The PDK used here is IHP SG13G2 with a modified .lib file: the timing, capacitance and power values were changed, while the .lef, .gds and wire RC files are unchanged. All results below are for the modified .lib, and differ from what the original PDK gives.

--- config.mk ---
export PLATFORM = ihp-sg13g2
export DESIGN_NAME = debouncer_multi
export DESIGN_NICKNAME = d
export VERILOG_FILES = /design/src/rtl/debouncer_multi.sv
export SDC_FILE = /design/constraint.sdc
export NUM_CORES = 1
export LEC_CHECK = 0
export BUFFER_PORTS_ARGS = -buffer_cell sg13g2_buf_2
export CAP_MARGIN = 40
export CELL_PAD_IN_SITES_DETAIL_PLACEMENT = 0
export CELL_PAD_IN_SITES_GLOBAL_PLACEMENT = 2
export CORE_MARGIN = 20
export CORE_UTILIZATION = 36
export CTS_CLUSTER_DIAMETER = 150
export DETAILED_ROUTE_END_ITERATION = 8
export LIB_FILES = /design/modified/sg13g2_stdcell_typ_1p20V_25C.lib
export PLACE_DENSITY_LB_ADDON = 0.15
export SYNTH_ARGS = -nofsm -noshare
export SYNTH_HDL_FRONTEND = slang
export SYNTH_SLANG_ARGS = --single-unit
--- constraint.sdc ---
create_clock -name clk_i -period 0.8 [get_ports clk_i]
set_input_delay 0.08 -clock clk_i [delete_from_list [all_inputs] [get_ports clk_i]]
set_output_delay 0.08 -clock clk_i [all_outputs]
set_load 0.05 [all_outputs]
--- src/rtl/debouncer_multi.sv ---
// Multi-channel key debouncer: per-channel synchroniser, glitch filter, level plus press/release strobes.
// Define DEBOUNCER_REPEAT_EN to add an auto-repeat generator that re-fires the press strobe while a key is held.
module debouncer_multi #(
  parameter int CHANNELS             = 4,
  parameter int CLK_FREQ_MHZ         = 100,
  parameter int GLITCH_TIME_NS       = 100,
  parameter int SYNC_STAGES          = 2,
  parameter int REPEAT_DELAY_CYCLES  = 50,
  parameter int REPEAT_PERIOD_CYCLES = 20
) (
  input  logic                clk_i,
  input  logic                rst_ni,
  input  logic [CHANNELS-1:0] key_i,
  output logic [CHANNELS-1:0] key_state_o,
  output logic [CHANNELS-1:0] key_pressed_stb_o,
  output logic [CHANNELS-1:0] key_released_stb_o
);

  localparam int GLITCH_RAW    = (GLITCH_TIME_NS * CLK_FREQ_MHZ) / 1000;
  localparam int GLITCH_CYCLES = (GLITCH_RAW < 1) ? 1 : GLITCH_RAW;
  localparam int CNT_W         = $clog2(GLITCH_CYCLES + 1);
  localparam logic [CNT_W-1:0] CNT_LAST = CNT_W'(GLITCH_CYCLES - 1);

  // Elaboration-time parameter sanity checks.
  if (CHANNELS < 1) begin : g_chk_channels
    $error("debouncer_multi: CHANNELS must be >= 1");
  end
  if (SYNC_STAGES < 2) begin : g_chk_sync
    $error("debouncer_multi: SYNC_STAGES must be >= 2");
  end
  if (REPEAT_DELAY_CYCLES < 1 || REPEAT_PERIOD_CYCLES < 1) begin : g_chk_repeat
    $error("debouncer_multi: repeat delay and period must be >= 1");
  end

  logic [SYNC_STAGES-1:0] sync_q [CHANNELS];
  logic [SYNC_STAGES-1:0] sync_d [CHANNELS];
  logic [CNT_W-1:0]       cnt_q  [CHANNELS];
  logic [CNT_W-1:0]       cnt_d  [CHANNELS];
  logic [CHANNELS-1:0]    state_q, state_d;
  logic [CHANNELS-1:0]    press_q, press_d;
  logic [CHANNELS-1:0]    rel_q,   rel_d;

`ifdef DEBOUNCER_REPEAT_EN
  localparam int RPT_MAX = (REPEAT_DELAY_CYCLES > REPEAT_PERIOD_CYCLES) ?
                           REPEAT_DELAY_CYCLES : REPEAT_PERIOD_CYCLES;
  localparam int RCNT_W  = $clog2(RPT_MAX + 1);
  localparam logic [RCNT_W-1:0] RPT_DELAY  = RCNT_W'(REPEAT_DELAY_CYCLES);
  localparam logic [RCNT_W-1:0] RPT_PERIOD = RCNT_W'(REPEAT_PERIOD_CYCLES);

  logic [RCNT_W-1:0]   rcnt_q [CHANNELS];
  logic [RCNT_W-1:0]   rcnt_d [CHANNELS];
  logic [CHANNELS-1:0] rphase_q, rphase_d;
`endif

  always_comb begin
    logic             sync_bit;
    logic             filter_evt;
`ifdef DEBOUNCER_REPEAT_EN
    logic [RCNT_W-1:0] rcnt_inc;
    logic              rpt_fire;
`endif
    sync_bit   = 1'b0;
    filter_evt = 1'b0;
`ifdef DEBOUNCER_REPEAT_EN
    rcnt_inc   = '0;
    rpt_fire   = 1'b0;
    rphase_d   = rphase_q;
`endif
    state_d = state_q;
    press_d = '0;
    rel_d   = '0;
    for (int n = 0; n < CHANNELS; n++) begin
      sync_d[n]  = {sync_q[n][SYNC_STAGES-2:0], key_i[n]};
      sync_bit   = sync_q[n][SYNC_STAGES-1];
      filter_evt = 1'b0;
      cnt_d[n]   = cnt_q[n];

      if (sync_bit == state_q[n]) begin
        cnt_d[n] = '0;
      end else if (cnt_q[n] == CNT_LAST) begin
        cnt_d[n]   = '0;
        state_d[n] = sync_bit;
        press_d[n] = sync_bit;
        rel_d[n]   = ~sync_bit;
        filter_evt = 1'b1;
      end else begin
        cnt_d[n] = cnt_q[n] + 1'b1;
      end

`ifdef DEBOUNCER_REPEAT_EN
      // Repeat runs only while the key is settled high; any filter event restarts it.
      rcnt_d[n] = rcnt_q[n];
      rpt_fire  = 1'b0;
      rcnt_inc  = rcnt_q[n] + 1'b1;
      if (!state_q[n] || filter_evt) begin
        rcnt_d[n]   = '0;
        rphase_d[n] = 1'b0;
      end else if (!rphase_q[n]) begin
        if (rcnt_inc == RPT_DELAY) begin
          rcnt_d[n]   = '0;
          rphase_d[n] = 1'b1;
          rpt_fire    = 1'b1;
        end else begin
          rcnt_d[n] = rcnt_inc;
        end
      end else begin
        if (rcnt_inc == RPT_PERIOD) begin
          rcnt_d[n] = '0;
          rpt_fire  = 1'b1;
        end else begin
          rcnt_d[n] = rcnt_inc;
        end
      end
      press_d[n] = press_d[n] | rpt_fire;
`endif
    end
  end

  always_ff @(posedge clk_i or negedge rst_ni) begin
    if (!rst_ni) begin
      for (int n = 0; n < CHANNELS; n++) begin
        sync_q[n] <= '0;
        cnt_q[n]  <= '0;
      end
      state_q <= '0;
      press_q <= '0;
      rel_q   <= '0;
    end else begin
      for (int n = 0; n < CHANNELS; n++) begin
        sync_q[n] <= sync_d[n];
        cnt_q[n]  <= cnt_d[n];
      end
      state_q <= state_d;
      press_q <= press_d;
      rel_q   <= rel_d;
    end
  end

`ifdef DEBOUNCER_REPEAT_EN
  always_ff @(posedge clk_i or negedge rst_ni) begin
    if (!rst_ni) begin
      for (int n = 0; n < CHANNELS; n++) begin
        rcnt_q[n] <= '0;
      end
      rphase_q <= '0;
    end else begin
      for (int n = 0; n < CHANNELS; n++) begin
        rcnt_q[n] <= rcnt_d[n];
      end
      rphase_q <= rphase_d;
    end
  end
`endif

  assign key_state_o        = state_q;
  assign key_pressed_stb_o  = press_q;
  assign key_released_stb_o = rel_q;

endmodule

--- ihp-sg13g2_excerpts/config.mk ---
# From ihp-sg13g2/config.mk (excerpt)
# A value set with ?= is a default, which the design's own settings replace.
export DONT_USE_CELLS += \
sg13g2_lgcp_1 \
sg13g2_sighold \
sg13g2_slgcp_1 \
sg13g2_dfrbp_2
export IO_PLACER_V ?= Metal2
export IO_PLACER_H ?= Metal3
export CORE_MARGIN ?= 17.5
export PLACE_DENSITY ?= 0.65
export MIN_ROUTING_LAYER    ?= Metal2
export MAX_ROUTING_LAYER    ?= Metal5
--- ihp-sg13g2_excerpts/tech.lef ---
# From ihp-sg13g2/lef/sg13g2_tech.lef (excerpt)
LAYER Metal1
  TYPE ROUTING ;
  DIRECTION HORIZONTAL ;
  PITCH 0.42 ;
  WIDTH 0.16 ;
END Metal1
LAYER Metal2
  TYPE ROUTING ;
  DIRECTION VERTICAL ;
  PITCH 0.48 ;
  WIDTH 0.20 ;
END Metal2
LAYER Metal3
  TYPE ROUTING ;
  DIRECTION HORIZONTAL ;
  PITCH 0.42 ;
  WIDTH 0.20 ;
END Metal3
LAYER Metal4
  TYPE ROUTING ;
  DIRECTION VERTICAL ;
  PITCH 0.48 ;
  WIDTH 0.20 ;
END Metal4
LAYER Metal5
  TYPE ROUTING ;
  DIRECTION HORIZONTAL ;
  PITCH 0.42 ;
  WIDTH 0.20 ;
END Metal5
# From ihp-sg13g2/lef/sg13g2_stdcell.lef (excerpt)
SITE CoreSite
  CLASS CORE ;
  SIZE 0.48 BY 3.78 ;
END CoreSite
--- ihp-sg13g2_excerpts/setRC.tcl ---
# From ihp-sg13g2/setRC.tcl (excerpt)
# Resistance in kohm and capacitance in pF, per um of wire. Final timing uses extracted values instead.
set_layer_rc -layer Metal2 -resistance 2.53519E-03 -capacitance 1.69121E-04
set_layer_rc -layer Metal3 -resistance 1.54329E-03 -capacitance 1.82832E-04
set_layer_rc -layer Metal4 -resistance 6.31424E-04 -capacitance 1.66454E-04
set_layer_rc -layer Metal5 -resistance 6.84051E-04 -capacitance 8.57431E-05
set_wire_rc -signal -resistance 2.07259E-03 -capacitance 1.73072E-04
set_wire_rc -clock -resistance 2.48603E-03 -capacitance 1.44812E-04
--- ihp-sg13g2_excerpts/modified/cells.lib ---
/* modified .lib (not the original values) */
/* Excerpt of the modified library that the flow read. It holds, for a selection of cell families,
   the type with the most total area after synthesis of run 1. Some cells of the worst setup path
   after layout of run 1 are included. Delay tables are given for some arcs of that path, cut to the
   rows and columns near its slews and loads. Further tables are examples, with their first few
   index points only. Everything else is left out. */
/* /design/modified/sg13g2_stdcell_typ_1p20V_25C.lib (modified) */
library (sg13g2_stdcell_typ_1p20V_25C) {
  delay_model : table_lookup;
  capacitive_load_unit (1,pf);
  leakage_power_unit : "1pW";
  time_unit : "1ns";
  voltage_unit : "1V";
  input_threshold_pct_fall : 50;
  input_threshold_pct_rise : 50;
  nom_voltage : 1.2;
  output_threshold_pct_fall : 50;
  output_threshold_pct_rise : 50;
  slew_lower_threshold_pct_fall : 20;
  slew_lower_threshold_pct_rise : 20;
  slew_upper_threshold_pct_fall : 80;
  slew_upper_threshold_pct_rise : 80;
  power_lut_template (POWER_7x7ds1) {
    variable_1 : input_transition_time;
    variable_2 : total_output_net_capacitance;
  }
  lu_table_template (TIMING_DELAY_7x7ds1) {
    variable_1 : input_net_transition;
    variable_2 : total_output_net_capacitance;
  }
  power_lut_template (passive_POWER_7x1ds1) {
    variable_1 : input_transition_time;
  }
  cell (sg13g2_a21oi_1) {
    area : 9.072;
    cell_leakage_power : 157.978;
    pin (Y) {
      direction : "output";
      function : "!((A1*A2)+B1)";
      timing () {
        related_pin : "A1";
        timing_sense : negative_unate;
        timing_type : combinational;
        cell_rise (TIMING_DELAY_7x7ds1) {
          index_1 ("0.0186, 0.0966");
          index_2 ("0.001, 0.0234");
          values ( \
            "0.0318989, 0.121518", \
            "0.0494005, 0.14359" \
          );
        }
      }
    }
    pin (A1) {
      direction : "input";
      capacitance : 0.00367698;
      rise_capacitance : 0.00364282;
      fall_capacitance : 0.00371114;
    }
    pin (A2) {
      direction : "input";
      capacitance : 0.00372038;
      rise_capacitance : 0.0037769;
      fall_capacitance : 0.00366386;
    }
    pin (B1) {
      direction : "input";
      capacitance : 0.00351151;
      rise_capacitance : 0.00359754;
      fall_capacitance : 0.0034255;
    }
  }
  cell (sg13g2_and2_1) {
    area : 9.072;
    cell_leakage_power : 147.243;
    pin (X) {
      direction : "output";
      function : "(A*B)";
      timing () {
        related_pin : "A";
        timing_sense : positive_unate;
        timing_type : combinational;
        cell_rise (TIMING_DELAY_7x7ds1) {
          index_1 ("0.0186, 0.0966, 0.174");
          index_2 ("0.001, 0.0234, 0.039");
          values ( \
            "0.0483972, 0.0986099, 0.130513", \
            "0.0718957, 0.122819, 0.154667", \
            "0.087316, 0.138842, 0.170855" \
          );
        }
      }
    }
    pin (A) {
      direction : "input";
      capacitance : 0.00325448;
      rise_capacitance : 0.00325679;
      fall_capacitance : 0.00325215;
    }
    pin (B) {
      direction : "input";
      capacitance : 0.00324623;
      rise_capacitance : 0.00331456;
      fall_capacitance : 0.00317791;
    }
  }
  cell (sg13g2_buf_2) {
    area : 9.072;
    pin (X) {
      direction : "output";
      function : "A";
      timing () {
        related_pin : "A";
        timing_sense : positive_unate;
        timing_type : combinational;
        cell_rise (TIMING_DELAY_7x7ds1) {
          index_1 ("0.0186, 0.0966, 0.174");
          index_2 ("0.001, 0.0468, 0.078, 0.1296");
          values ( \
            "0.0437333, 0.0984376, 0.132574, 0.188696", \
            "0.0729366, 0.128484, 0.162583, 0.218666", \
            "0.0918317, 0.148535, 0.182686, 0.238838" \
          );
        }
      }
    }
    pin (A) {
      direction : "input";
      capacitance : 0.0024883;
      rise_capacitance : 0.00252985;
      fall_capacitance : 0.00244674;
    }
  }
  cell (sg13g2_dfrbpq_1) {
    area : 48.9888;
    cell_leakage_power : 490.095;
    pin (Q) {
      direction : "output";
      function : "IQ";
      timing () {
        related_pin : "CLK";
        timing_sense : non_unate;
        timing_type : rising_edge;
        cell_rise (TIMING_DELAY_7x7ds1) {
          index_1 ("0.0186, 0.0966, 0.174");
          index_2 ("0.0234, 0.039");
          values ( \
            "0.183891, 0.219844", \
            "0.215553, 0.251601", \
            "0.236757, 0.272797" \
          );
        }
      }
    }
    pin (CLK) {
      direction : "input";
      capacitance : 0.00396064;
      rise_capacitance : 0.00424617;
      fall_capacitance : 0.00362752;
      internal_power () {
        rise_power (passive_POWER_7x1ds1) {
          index_1 ("0.0186, 0.0966, 0.174");
          values ( \
            "0.0104945, 0.0101275, 0.0101526" \
          );
        }
      }
    }
    pin (D) {
      direction : "input";
      capacitance : 0.00203006;
      rise_capacitance : 0.00201563;
      fall_capacitance : 0.0020445;
    }
    pin (RESET_B) {
      direction : "input";
      capacitance : 0.00727392;
      rise_capacitance : 0.00728812;
      fall_capacitance : 0.00726208;
    }
    ff (IQ,IQN) {
      clear : "RESET_B'";
      clocked_on : "CLK";
      next_state : "D";
    }
  }
  cell (sg13g2_inv_1) {
    area : 5.4432;
    cell_leakage_power : 45.3623;
    pin (Y) {
      direction : "output";
      function : "!(A)";
      timing () {
        related_pin : "A";
        timing_sense : negative_unate;
        timing_type : combinational;
        cell_rise (TIMING_DELAY_7x7ds1) {
          index_1 ("0.0186, 0.0966");
          index_2 ("0.001, 0.0234, 0.039");
          values ( \
            "0.0115162, 0.0475423, 0.0717567", \
            "0.0223067, 0.0713322, 0.0965115" \
          );
        }
      }
    }
    pin (A) {
      direction : "input";
      capacitance : 0.0029248;
      rise_capacitance : 0.00297758;
      fall_capacitance : 0.00287202;
    }
  }
  cell (sg13g2_mux2_1) {
    area : 18.144;
    cell_leakage_power : 238.949;
    pin (X) {
      direction : "output";
      function : "(!S*A0)+(S*A1)";
      timing () {
        related_pin : "A0";
        timing_sense : positive_unate;
        timing_type : combinational;
        cell_rise (TIMING_DELAY_7x7ds1) {
          index_1 ("0.0186, 0.0966");
          index_2 ("0.001, 0.0234");
          values ( \
            "0.0629876, 0.119291", \
            "0.0913016, 0.14787" \
          );
        }
      }
    }
    pin (A0) {
      direction : "input";
      capacitance : 0.00300299;
      rise_capacitance : 0.00304885;
      fall_capacitance : 0.00295713;
    }
    pin (A1) {
      direction : "input";
      capacitance : 0.00311538;
      rise_capacitance : 0.00316105;
      fall_capacitance : 0.00306971;
    }
    pin (S) {
      direction : "input";
      capacitance : 0.00545433;
      rise_capacitance : 0.00550432;
      fall_capacitance : 0.00540435;
    }
  }
  cell (sg13g2_nand2_2) {
    area : 10.8864;
    cell_leakage_power : 146.141;
    pin (Y) {
      direction : "output";
      function : "!(A*B)";
      timing () {
        related_pin : "A";
        timing_sense : negative_unate;
        timing_type : combinational;
        cell_rise (TIMING_DELAY_7x7ds1) {
          index_1 ("0.0186, 0.0966, 0.174");
          index_2 ("0.001, 0.0468");
          values ( \
            "0.013698, 0.0580844", \
            "0.0261112, 0.0866658", \
            "0.0321089, 0.109185" \
          );
        }
      }
    }
    pin (A) {
      direction : "input";
      capacitance : 0.00782827;
      rise_capacitance : 0.00795791;
      fall_capacitance : 0.00769864;
    }
    pin (B) {
      direction : "input";
      capacitance : 0.00799838;
      rise_capacitance : 0.00833323;
      fall_capacitance : 0.00766353;
    }
  }
  cell (sg13g2_nor2b_2) {
    area : 12.7008;
    cell_leakage_power : 229.983;
    pin (Y) {
      direction : "output";
      function : "!(A+!B_N)";
      timing () {
        related_pin : "A";
        timing_sense : negative_unate;
        timing_type : combinational;
        cell_rise (TIMING_DELAY_7x7ds1) {
          index_1 ("0.0186, 0.0966");
          index_2 ("0.001, 0.0468");
          values ( \
            "0.0208909, 0.113504", \
            "0.0348876, 0.137525" \
          );
        }
      }
      internal_power () {
        related_pin : "B_N";
        rise_power (POWER_7x7ds1) {
          index_1 ("0.0186, 0.0966, 0.174");
          index_2 ("0.001, 0.0468");
          values ( \
            "0.00589665, 0.00623223", \
            "0.00580042, 0.00612375", \
            "0.00575875, 0.00608796" \
          );
        }
      }
    }
    pin (A) {
      direction : "input";
      capacitance : 0.00703285;
      rise_capacitance : 0.0072267;
      fall_capacitance : 0.00683901;
    }
    pin (B_N) {
      direction : "input";
      capacitance : 0.00332378;
      rise_capacitance : 0.00337902;
      fall_capacitance : 0.00326854;
    }
  }
  cell (sg13g2_o21ai_1) {
    area : 9.072;
    cell_leakage_power : 84.8488;
    pin (Y) {
      direction : "output";
      function : "!((A1+A2)*B1)";
      timing () {
        related_pin : "A1";
        timing_sense : negative_unate;
        timing_type : combinational;
        cell_rise (TIMING_DELAY_7x7ds1) {
          index_1 ("0.0186, 0.0966");
          index_2 ("0.001, 0.0234, 0.039");
          values ( \
            "0.0414417, 0.138649, 0.20521", \
            "0.0591159, 0.15874, 0.225477" \
          );
        }
      }
    }
    pin (A1) {
      direction : "input";
      capacitance : 0.00482132;
      rise_capacitance : 0.00495378;
      fall_capacitance : 0.00468886;
    }
    pin (A2) {
      direction : "input";
      capacitance : 0.00477706;
      rise_capacitance : 0.00504438;
      fall_capacitance : 0.00450973;
    }
    pin (B1) {
      direction : "input";
      capacitance : 0.00458977;
      rise_capacitance : 0.00471846;
      fall_capacitance : 0.00446109;
    }
  }
  cell (sg13g2_xnor2_1) {
    area : 14.5152;
    cell_leakage_power : 130.494;
    pin (Y) {
      direction : "output";
      function : "!(A^B)";
      timing () {
        related_pin : "A";
        timing_sense : non_unate;
        timing_type : combinational;
        cell_rise (TIMING_DELAY_7x7ds1) {
          index_1 ("0.0186, 0.0966");
          index_2 ("0.001, 0.0234, 0.039");
          values ( \
            "0.0293739, 0.100664, 0.149227", \
            "0.0442464, 0.118035, 0.166795" \
          );
        }
      }
      internal_power () {
        related_pin : "B";
        rise_power (POWER_7x7ds1) {
          index_1 ("0.0186, 0.0966");
          index_2 ("0.001, 0.0234, 0.039");
          values ( \
            "0.00755693, 0.00752552, 0.00735407", \
            "0.0072366, 0.00738636, 0.00734997" \
          );
        }
      }
    }
    pin (A) {
      direction : "input";
      capacitance : 0.0053407;
      rise_capacitance : 0.00537223;
      fall_capacitance : 0.00530917;
    }
    pin (B) {
      direction : "input";
      capacitance : 0.00483389;
      rise_capacitance : 0.00485413;
      fall_capacitance : 0.00481366;
    }
  }
}
(results with the modified .lib)
# The excerpt's cells in the synthesized netlist of run 1
[synth_cells_by_type] lib_cell="dfrbpq_1" n=36 area_um2=1763.6
[synth_cells_by_type] lib_cell="xnor2_1" n=8 area_um2=116.1
[synth_cells_by_type] lib_cell="nor2b_2" n=8 area_um2=101.6
[synth_cells_by_type] lib_cell="a21oi_1" n=8 area_um2=72.6
[synth_cells_by_type] lib_cell="mux2_1" n=4 area_um2=72.6
[synth_cells_by_type] lib_cell="inv_1" n=12 area_um2=65.3
[synth_cells_by_type] lib_cell="nand2_2" n=4 area_um2=43.5
[synth_cells_by_type] lib_cell="and2_1" n=4 area_um2=36.3
[synth_cells_by_type] lib_cell="o21ai_1" n=4 area_um2=36.3
[synth_cells_by_type] lib_cell="other types (6)" n=36 area_um2=311.9
[synth_cells_by_type] lib_cell="total" n=124 area_um2=2619.8

# Slew, load and delay along the final worst setup path of run 1
# Extracted parasitics: loads include the wires, and delays are computed at the effective capacitance, not at the whole load.
[layout_path_start] path_type="reg2out" launch_clock_arrival_ns=0.1630
[layout_arcs] lib_cell="dfrbpq_1" pins="CLK -> Q" edge_in_out="rise -> rise" wire_delay_in_ns=0.0000 input_transition_ns=0.0346 load_pF=0.0246 arc_delay_ns=0.1929
[layout_arcs] lib_cell="buf_2" pins="A -> X" edge_in_out="rise -> rise" wire_delay_in_ns=0.0001 input_transition_ns=0.0877 load_pF=0.0535 arc_delay_ns=0.1318
[layout_path_end] arrival_ns=0.4887 required_ns=0.7200 setup_slack_ns=0.2313

(results with the modified .lib)
==> results of run 1 <==
## path summary, 6_finish.rpt
path / startpoint / to / slack (ps) / depth (start not counted)
min in group clk_i: sync_d[7] / sync_q[7] / 160 / 0
hold / removal: rst_ni / sync_d[7] / 90 / 1
max in group asynchronous: rst_ni / cnt_q[14] / 450 / 2
setup / recovery: key_state_o[3] / key_state_o[3] / 230 / 1
hold reg to reg: sync_d[7] / sync_q[7] / 160 / 0
setup reg to reg: cnt_q[7] / key_state_o[2] / 270 / 3
## cell usage in the layout, fill, tap and decap left out, types with 6 or more instances in the layout
| cell type | n |
|---|---|
| dfrbpq_1 | 36 |
| buf_2 | 18 |
| buf_4 | 13 |
| inv_1 | 12 |
| xnor2_1 | 8 |
| nor2_1 | 8 |
| nor2b_2 | 8 |
| a21oi_1 | 8 |
| nor3_1 | 8 |
| nor2b_1 | 8 |
| buf_1 | 6 |
## power groups by stage
stage          combinational (uW)  sequential, uW  clock (uW)
5_1_grt                       242            2500        1200
3_3_place_gp                  210            2510           0
3_5_place_dp                  209            2510           0
6_report                      218            2490        1100
2_1_floorplan                 124            2510           0
4_1_cts                       222            2490        1130
## registers in the layout, summed over array words and instances (netlist names)
register            flops
cnt_q                  16
key_pressed_stb_o       4
key_released_stb_o      4
key_state_o             4
sync_d                  4
sync_q                  4
## cell families after synthesis
group	after synthesis	share of synthesized area, %
AND/OR/NAND/NOR	48	17.2
flip-flops	36	67.3
AO/OA/AOI/OAI	16	5.81
buffers and inverters	12	2.49
XOR/XNOR	8	4.43
multiplexers	4	2.77
## layer usage
metal | up-vias | track usage, % | part of all wire, %
Metal1 | 509 | - | -
Metal3 | 4 | 5.29 | 46
Metal4 | 0 | 0 | 0.33
Metal2 | 369 | 7.68 | 53
Metal5 | - | 0 | 0
## metrics by stage
stage	cell area (um^2)	total power, uW	instances	hold WS, ps	util (%)
2_1_floorplan	2620	2640	124	107	-
3_3_place_gp	2830	2720	148	153	41.9
3_5_place_dp	2830	2720	148	153	41.9
4_1_cts	3080	3840	165	93.2	45.7
5_1_grt	3080	3940	165	89.0	45.7
6_report	3080	3810	165	89.6	45.7
## final cells by class
cell class              count  area, um^2  area share (%)
multi-input cells          76         791            25.7
clock buffers              13         189            6.12
flip-flops and latches     36        1760            57.2
inverters                  12        65.3            2.12
repair buffers             28         272            8.83
==> flow_summary.yaml, run 1 <==
power_and_ir_drop:
  power.switching_uw: 693
  intPower_uw: 3110
  swShare_pct: 18.2
  p_clk_share_pct: 28.9
  vdd_ir_drop_max_mv: 7.54
  p_per_area_nw_per_um2: 1240
  p_seq_share_pct: 65.4
  power.share.combinational_pct: 5.7
  power_leakage_uw: 0.343
floorplanning:
  ioPinCount: 18
  start_util_pct: 38.8
  num_tap_cells: 0
  dieArea_um2: 15700
  die_y_um: 125
  rows: 21
  fp.dieW_um: 125
  core_area_um2: 6740
synthesis:
  synth_area_per_cell_um2: 21.1
  yosysMostFrequentCell: "dfrbpq_1"
  syn-instance-count: 124
  yosysSeqAreaShare_pct: 67.3
  synthTopCellsByCount: "dfrbpq_1, inv_1"
  ys_ff_latch: 36
  synth_top_area_share_pct: 67.3
  synth_top_area_cell: "dfrbpq_1"
  yosysWarnings: 1
  synthTopCellsByArea: "dfrbpq_1, xnor2_1, nor2b_2"
  synth_nets: 130
  synth_area_um2: 2620
  ys_types: 15
  synthFlopType: "dfrbpq_1"
clocking:
  path_clk_slew_ps: 30
  root_buffer: "buf_4"
  htreeDepth: 3
  clock_sinks: 36
  cts_max_path_buffers: 2
  clock_latency_ps: 170
  cts_resized: 0
  cts_hold_buffers: 4
  cts_tree: "done"
  cts_setup_buffers: 0
  cts_buffers: 9
critical_path:
  crit_chain: "buf_2"
  crit_fanout: 5
  worst_ep_arrival_time_ps: 490
  cp_data_required_time_ps: 720
  crit_family: "flip-flops"
  cp-start-kind: "flop"
  max_stage_delay_ps: 190
  endpoint_kind: "output port"
  crit_type: "flop to output port"
  cp_num_buf_inv: 1
  cp_slowest_cell: "dfrbpq_1"
global_route:
  grt_pass1_vias: 928
  grt_pass1_wl_um: 5300
  overflow: 0
  track_usage_pct: 3.17
  antenna_found_initial: 0
  grt_max_degree: 9
route:
  metal4RoutedLength_um: 11
  wire_per_inst_um: 20.0
  wl_metal3_um: 1520
  postRouteAntennaNets: 0
  routed_wl_um: 3290
  drc: 0
  drt-initial-drc-count: 30
  vias: 882
  wirelength_metal2_um: 1760
  dr.pass1.iters: 4
  viasPerCell: 5.35
final_layout:
  fillers: 391
  antenna_cells: 0
  areaGrowthSynthToFinish_pct: 17.6
  fin_nets: 169
  drive_gt1_share_pct: 26.1
sta:
  fmax_mhz: 1760
  fin_crit_sh_pct: 71.1
  rsz0062_at_grt: "false"
  tns_ps: 0
  tightest_slew_ps: 218
  min_period_ps: 569
  hold_violations: 0
  slew_headroom_pct: 91.3
  worst_slack_ps: 231
  drv_fanout: 0
  skew_ps: 3.21
  finalMaxSlewViolations: 0
  setup_viol: 0
min_path:
  hp-class: "input pin to asynchronous set/reset pin"
placed_design:
  port_buffers: 17
  gp_congestion: 0.480
  dp_hpwl_um: 2440
  pre_cts_slack_ps: 262
flow_run:
  drv_cap: 0
run_status:
  status: "complete, no violations"
Power figures use the tool's default switching activity.
==> inputs of run 2 (changes only) <==
Settings changed: ABC_AREA set to 1, CORE_UTILIZATION 36 to 39.
(results with the modified .lib)
==> run 2 against run 1 <==
Net effect:
- critical path depth unchanged
- clock power about the same
- design area down 1.6%
- first-iteration DRC count down 17%
- power up 3.1%
- final cell count up 3.0%
- global-route usage up 0.28 points
- critical endpoint is now key_state_o[2]
==> flow_summary.yaml, run 2 <==
global_route:
  overflow: 0
  grt_pass1_vias: 915
  track_usage_pct: 3.45
  grt_max_degree: 9
  grt_pass1_wl_um: 5280
  antenna_found_initial: 0
critical_path:
  worst_ep_arrival_time_ps: 490
  crit_type: "flop to output port"
  reg2reg_slack_ps: 300
  crit_chain: "buf_2"
  rr_worst_depth: 4
  cp_slowest_cell: "dfrbpq_1"
  max_stage_delay_ps: 200
  crit_fanout: 5
  crit_family: "flip-flops"
  cp_data_required_time_ps: 720
  timing.rr.end: "key_pressed_stb_o[2]"
  endpoint_kind: "output port"
  cp-start-kind: "flop"
  cp_num_buf_inv: 1
  r2r-start: "cnt_q[4]"
synthesis:
  synthTopCellsByCount: "dfrbpq_1, inv_1"
  synth_top_area_cell: "dfrbpq_1"
  synthFlopType: "dfrbpq_1"
  yosysWarnings: 1
  ys_ff_latch: 36
  yosysMostFrequentCell: "dfrbpq_1"
  synth_area_per_cell_um2: 19.7
  synth_area_um2: 2580
  syn-instance-count: 131
  synth_nets: 137
  ys_types: 11
  synth_top_area_share_pct: 68.3
  yosysSeqAreaShare_pct: 68.3
  synthTopCellsByArea: "dfrbpq_1, xnor2_1, inv_1"
final_layout:
  largest_reg_flops: 16
  layout_commonest_cell: "dfrbpq_1"
  stdcell_area_um2: 3030
  drive_gt1_share_pct: 24.7
  fin_nets: 174
  areaGrowthSynthToFinish_pct: 17.3
  max_flop_register: "cnt_q"
  antenna_cells: 0
  fillers: 347
  stdcell_count: 170
  final_cell_mix: "dfrbpq_1, inv_1, buf_2"
floorplanning:
  die_y_um: 121
  fp.dieW_um: 121
  core_area_um2: 6130
  num_tap_cells: 0
  start_util_pct: 42.1
  dieArea_um2: 14700
  rows: 20
  ioPinCount: 18
route:
  dr.pass1.iters: 4
  vias: 870
  wire_per_inst_um: 18.6
  viasPerCell: 5.12
  drt-initial-drc-count: 25
  drc: 0
  postRouteAntennaNets: 0
  routed_wl_um: 3170
sta:
  tns_ps: 0
  finalMaxSlewViolations: 0
  min_period_ps: 575
  fmax_mhz: 1740
  rsz0062_at_grt: "false"
  fin_crit_sh_pct: 71.8
  hold_violations: 0
  setup_viol: 0
  slew_headroom_pct: 91.2
  drv_fanout: 0
  skew_ps: 2.73
  tightest_slew_ps: 220
placed_design:
  placed_area_um2: 2780
  gp_congestion: 0.487
  dp_hpwl_um: 2390
  dp.cells: 153
  port_buffers: 17
min_path:
  hp-class: "input pin to asynchronous set/reset pin"
flow_run:
  drv_cap: 0
clocking:
  htreeDepth: 3
  root_buffer: "buf_4"
  clock_sinks: 36
  cts_tree: "done"
  path_clk_slew_ps: 30
  cts_buffers: 9
  clock_latency_ps: 170
  cts_max_path_buffers: 2
run_status:
  status: "complete, no violations"
power_and_ir_drop:
  p_per_area_nw_per_um2: 1290
  vdd_ir_drop_max_mv: 8.22
  power_leakage_uw: 0.289
-- run 2: cell count changes after synthesis, sizes merged --
| cell | change |
|---|---|
| a21oi | -4 |
| nor2 | +11 |
| xnor2 | +4 |
| o21ai | -4 |
| nor2b | -16 |
| nand2 | +8 |
| inv | +11 |
| and2 | -4 |
| mux2 | -4 |
| nor3 | +4 |
| a22oi | -4 |
| nand2b | -3 |
| nand3 | +8 |
-- run 2: kinds of logic after synthesis --
family	after synthesis	share of synthesized area, %
compound gates	4	1.40
xor+xnor	12	6.74
buf+inv	23	4.85
flops	36	68.3
simple gates	56	18.8
-- run 2: repair_timing --
action | in CTS | in global routing
gates resized for setup | 0 | 0
hold endpoints to repair | 4 | 0
setup buffers | 0 | 0
hold buffers | 4 | 0
setup endpoints to repair | 0 | 0
-- run 2: worst max-delay path by stage --
stage / from / cells after the start / slack [ps] / endpoint
floorplan: key_state_o[3] / 3 / 230 / cnt_q[3]
global placement: rst_ni / 2 / 280 / cnt_q[7]
detailed placement: rst_ni / 2 / 270 / sync_d[1]
CTS: key_state_o[2] / 1 / 210 / key_state_o[2]
global route: key_state_o[2] / 1 / 180 / key_state_o[2]
finish: key_state_o[2] / 1 / 230 / key_state_o[2]
-- run 2: layout make-up --
type,count,area (um^2),area share [%]
repair buffers,26,258,8.50
flip-flops and latches,36,1760,58.2
multi-input cells,72,695,22.9
clock buffers,13,189,6.23
inverters,23,125,4.13
-- run 2: through the flow --
stage | hold WS, ps | util, % | setup WS (ps) | total power, uW
floorplan | 107 | - | 235 | 2760
global placement | 153 | 45.3 | 277 | 2850
detailed placement | 153 | 45.3 | 269 | 2860
CTS | 86.0 | 49.4 | 211 | 3950
global route | 78.1 | 49.4 | 180 | 4060
finish | 89.8 | 49.4 | 225 | 3920
-- run 2: routing by layer --
layer,routed length (um),global-route usage (%)
Metal5,0,0
Metal4,4,0
Metal3,1500,5.86
Metal2,1660,8.20
-- run 2: report_power, final --
part	total (uW)	switching [uW]	internal [uW]
Combinational	262	163	98.8
Sequential	2580	108	2480
Clock	1080	473	605
Total	3920	743	3180
==> inputs of run 3 (changes only) <==
Settings changed: ABC_AREA 1 to 0, CORE_UTILIZATION 39 to 40.
(results with the modified .lib)
==> run 3 against run 2 <==
Net effect:
- sequential power shrank 3%
- global-route usage about the same
- worst setup slack better by 9.4 ps
- utilization grew 1.0 points
- largest power group unchanged
- routed wire length is 4.4% higher
- clock skew grew 0.54 ps
- combinational power down 17%
- via count is 3.7% higher
- critical path depth stayed put
- register-to-register slack worse by 40 ps
==> flow_summary.yaml, run 3 (synthesized netlist as in run 1, its figures left out) <==
placed_design:
  port_buffers: 17
  gp_congestion: 0.483
  placed_area_um2: 2820
  dp_hpwl_um: 2510
power_and_ir_drop:
  vdd_ir_drop_max_mv: 8.10
  swShare_pct: 17.7
  p_clk_share_pct: 28.4
  p_per_area_nw_per_um2: 1230
  p_seq_share_pct: 65.8
  power.switching_uw: 671
  power_leakage_uw: 0.285
  power.share.combinational_pct: 5.7
  intPower_uw: 3110
sta:
  tns_ps: 0
  fmax_mhz: 1770
  tightest_slew_ps: 219
  hold_violations: 0
  finalMaxSlewViolations: 0
  skew_ps: 3.27
  fin_crit_sh_pct: 70.7
  drv_fanout: 0
  rsz0062_at_grt: "false"
  min_period_ps: 565
  setup_viol: 0
  slew_headroom_pct: 91.3
critical_path:
  cp_slowest_cell: "dfrbpq_1"
  cp_data_required_time_ps: 720
  max_stage_delay_ps: 190
  worst_ep_arrival_time_ps: 490
  crit_chain: "buf_2"
  cp-start-kind: "flop"
  endpoint_kind: "output port"
  crit_family: "flip-flops"
  crit_fanout: 5
  cp_num_buf_inv: 1
  crit_type: "flop to output port"
floorplanning:
  ioPinCount: 18
  rows: 20
  core_area_um2: 6100
  die_y_um: 121
  fp.dieW_um: 121
  dieArea_um2: 14600
  num_tap_cells: 0
  start_util_pct: 43.0
clocking:
  clock_latency_ps: 160
  path_clk_slew_ps: 30
  root_buffer: "buf_4"
  cts_tree: "done"
  cts_max_path_buffers: 2
  htreeDepth: 3
  cts_resized: 0
  clock_sinks: 36
  cts_setup_buffers: 0
  cts_buffers: 9
route:
  postRouteAntennaNets: 0
  viasPerCell: 5.50
  vias: 902
  drt-initial-drc-count: 33
  wirelength_metal2_um: 1830
  routed_wl_um: 3310
  dr.pass1.iters: 3
  drc: 0
  metal4RoutedLength_um: 2
  wire_per_inst_um: 20.2
  wl_metal3_um: 1480
global_route:
  grt_pass1_wl_um: 5390
  grt_max_degree: 9
  antenna_found_initial: 0
  overflow: 0
  track_usage_pct: 3.50
  grt_pass1_vias: 909
run_status:
  status: "complete, no violations"
final_layout:
  antenna_cells: 0
  fin_nets: 168
  max_flop_register: "cnt_q"
  largest_reg_flops: 16
  fillers: 340
  layout_commonest_cell: "dfrbpq_1"
  stdcell_area_um2: 3070
  drive_gt1_share_pct: 26.2
  final_cell_mix: "dfrbpq_1, buf_2, buf_4"
  areaGrowthSynthToFinish_pct: 17.3
flow_run:
  drv_cap: 0
min_path:
  hp-class: "input pin to asynchronous set/reset pin"
## run 3: cell count changes in the layout (fill, tap and decap cells not counted), sizes merged, moves of 8 or more
cell and change:
nor2b +16, inv -11, nor2 -11, nand2 -8
nand3 -8
## run 3: routing by layer
metal   vias up  global-route usage (%)  share of wire [%]
Metal5        -                       0                  0
Metal1      509                       -                  -
Metal3        2                    5.63                 45
Metal4        0                       0              0.060
Metal2      391                    8.73                 55
## run 3: worst paths after layout
path	startpoint	end	slack, ps	cells past startpoint
min in group clk_i	sync_d[1]	sync_q[1]	160	0
min reg2reg	sync_d[1]	sync_q[1]	160	0
max reg2reg	cnt_q[4]	key_state_o[2]	260	3
max	key_state_o[0]	key_state_o[0]	230	1
min	rst_ni	sync_d[5]	80	1
max in group asynchronous	rst_ni	key_released_stb_o[3]	460	2
## run 3: power groups by stage
stage          Sequential, uW  Clock (uW)  Combinational [uW]
6_report                 2490        1080                 217
5_1_grt                  2500        1180                 242
4_1_cts                  2490        1110                 220
3_5_place_dp             2510           0                 207
3_3_place_gp             2510           0                 207
2_1_floorplan            2510           0                 124
## run 3: timing repair
item	4_1_cts	5_1_grt
hold endpoints to repair	4	0
setup endpoints to repair	0	0
hold buffers	4	0
## run 3: metrics by stage
stage | total power [uW] | hold slack [ps] | std cells | utilization [%] | worst slack, ps
5_1_grt | 3920 | 70.1 | 164 | 50.4 | 188
3_5_place_dp | 2720 | 153 | 147 | 46.3 | 269
4_1_cts | 3820 | 75.7 | 164 | 50.4 | 217
3_3_place_gp | 2720 | 153 | 147 | 46.3 | 280
2_1_floorplan | 2640 | 107 | 124 | - | 285
6_report | 3780 | 78.1 | 164 | 50.4 | 235
## run 3: final cells by class
cell class                 count  area, um^2  share of cell area [%]
inverter                      12        65.3                    2.13
clock buffer                  13         189                    6.14
timing repair buffer          27         265                    8.62
sequential                    36        1760                    57.4
multi-input combinational     76         791                    25.7
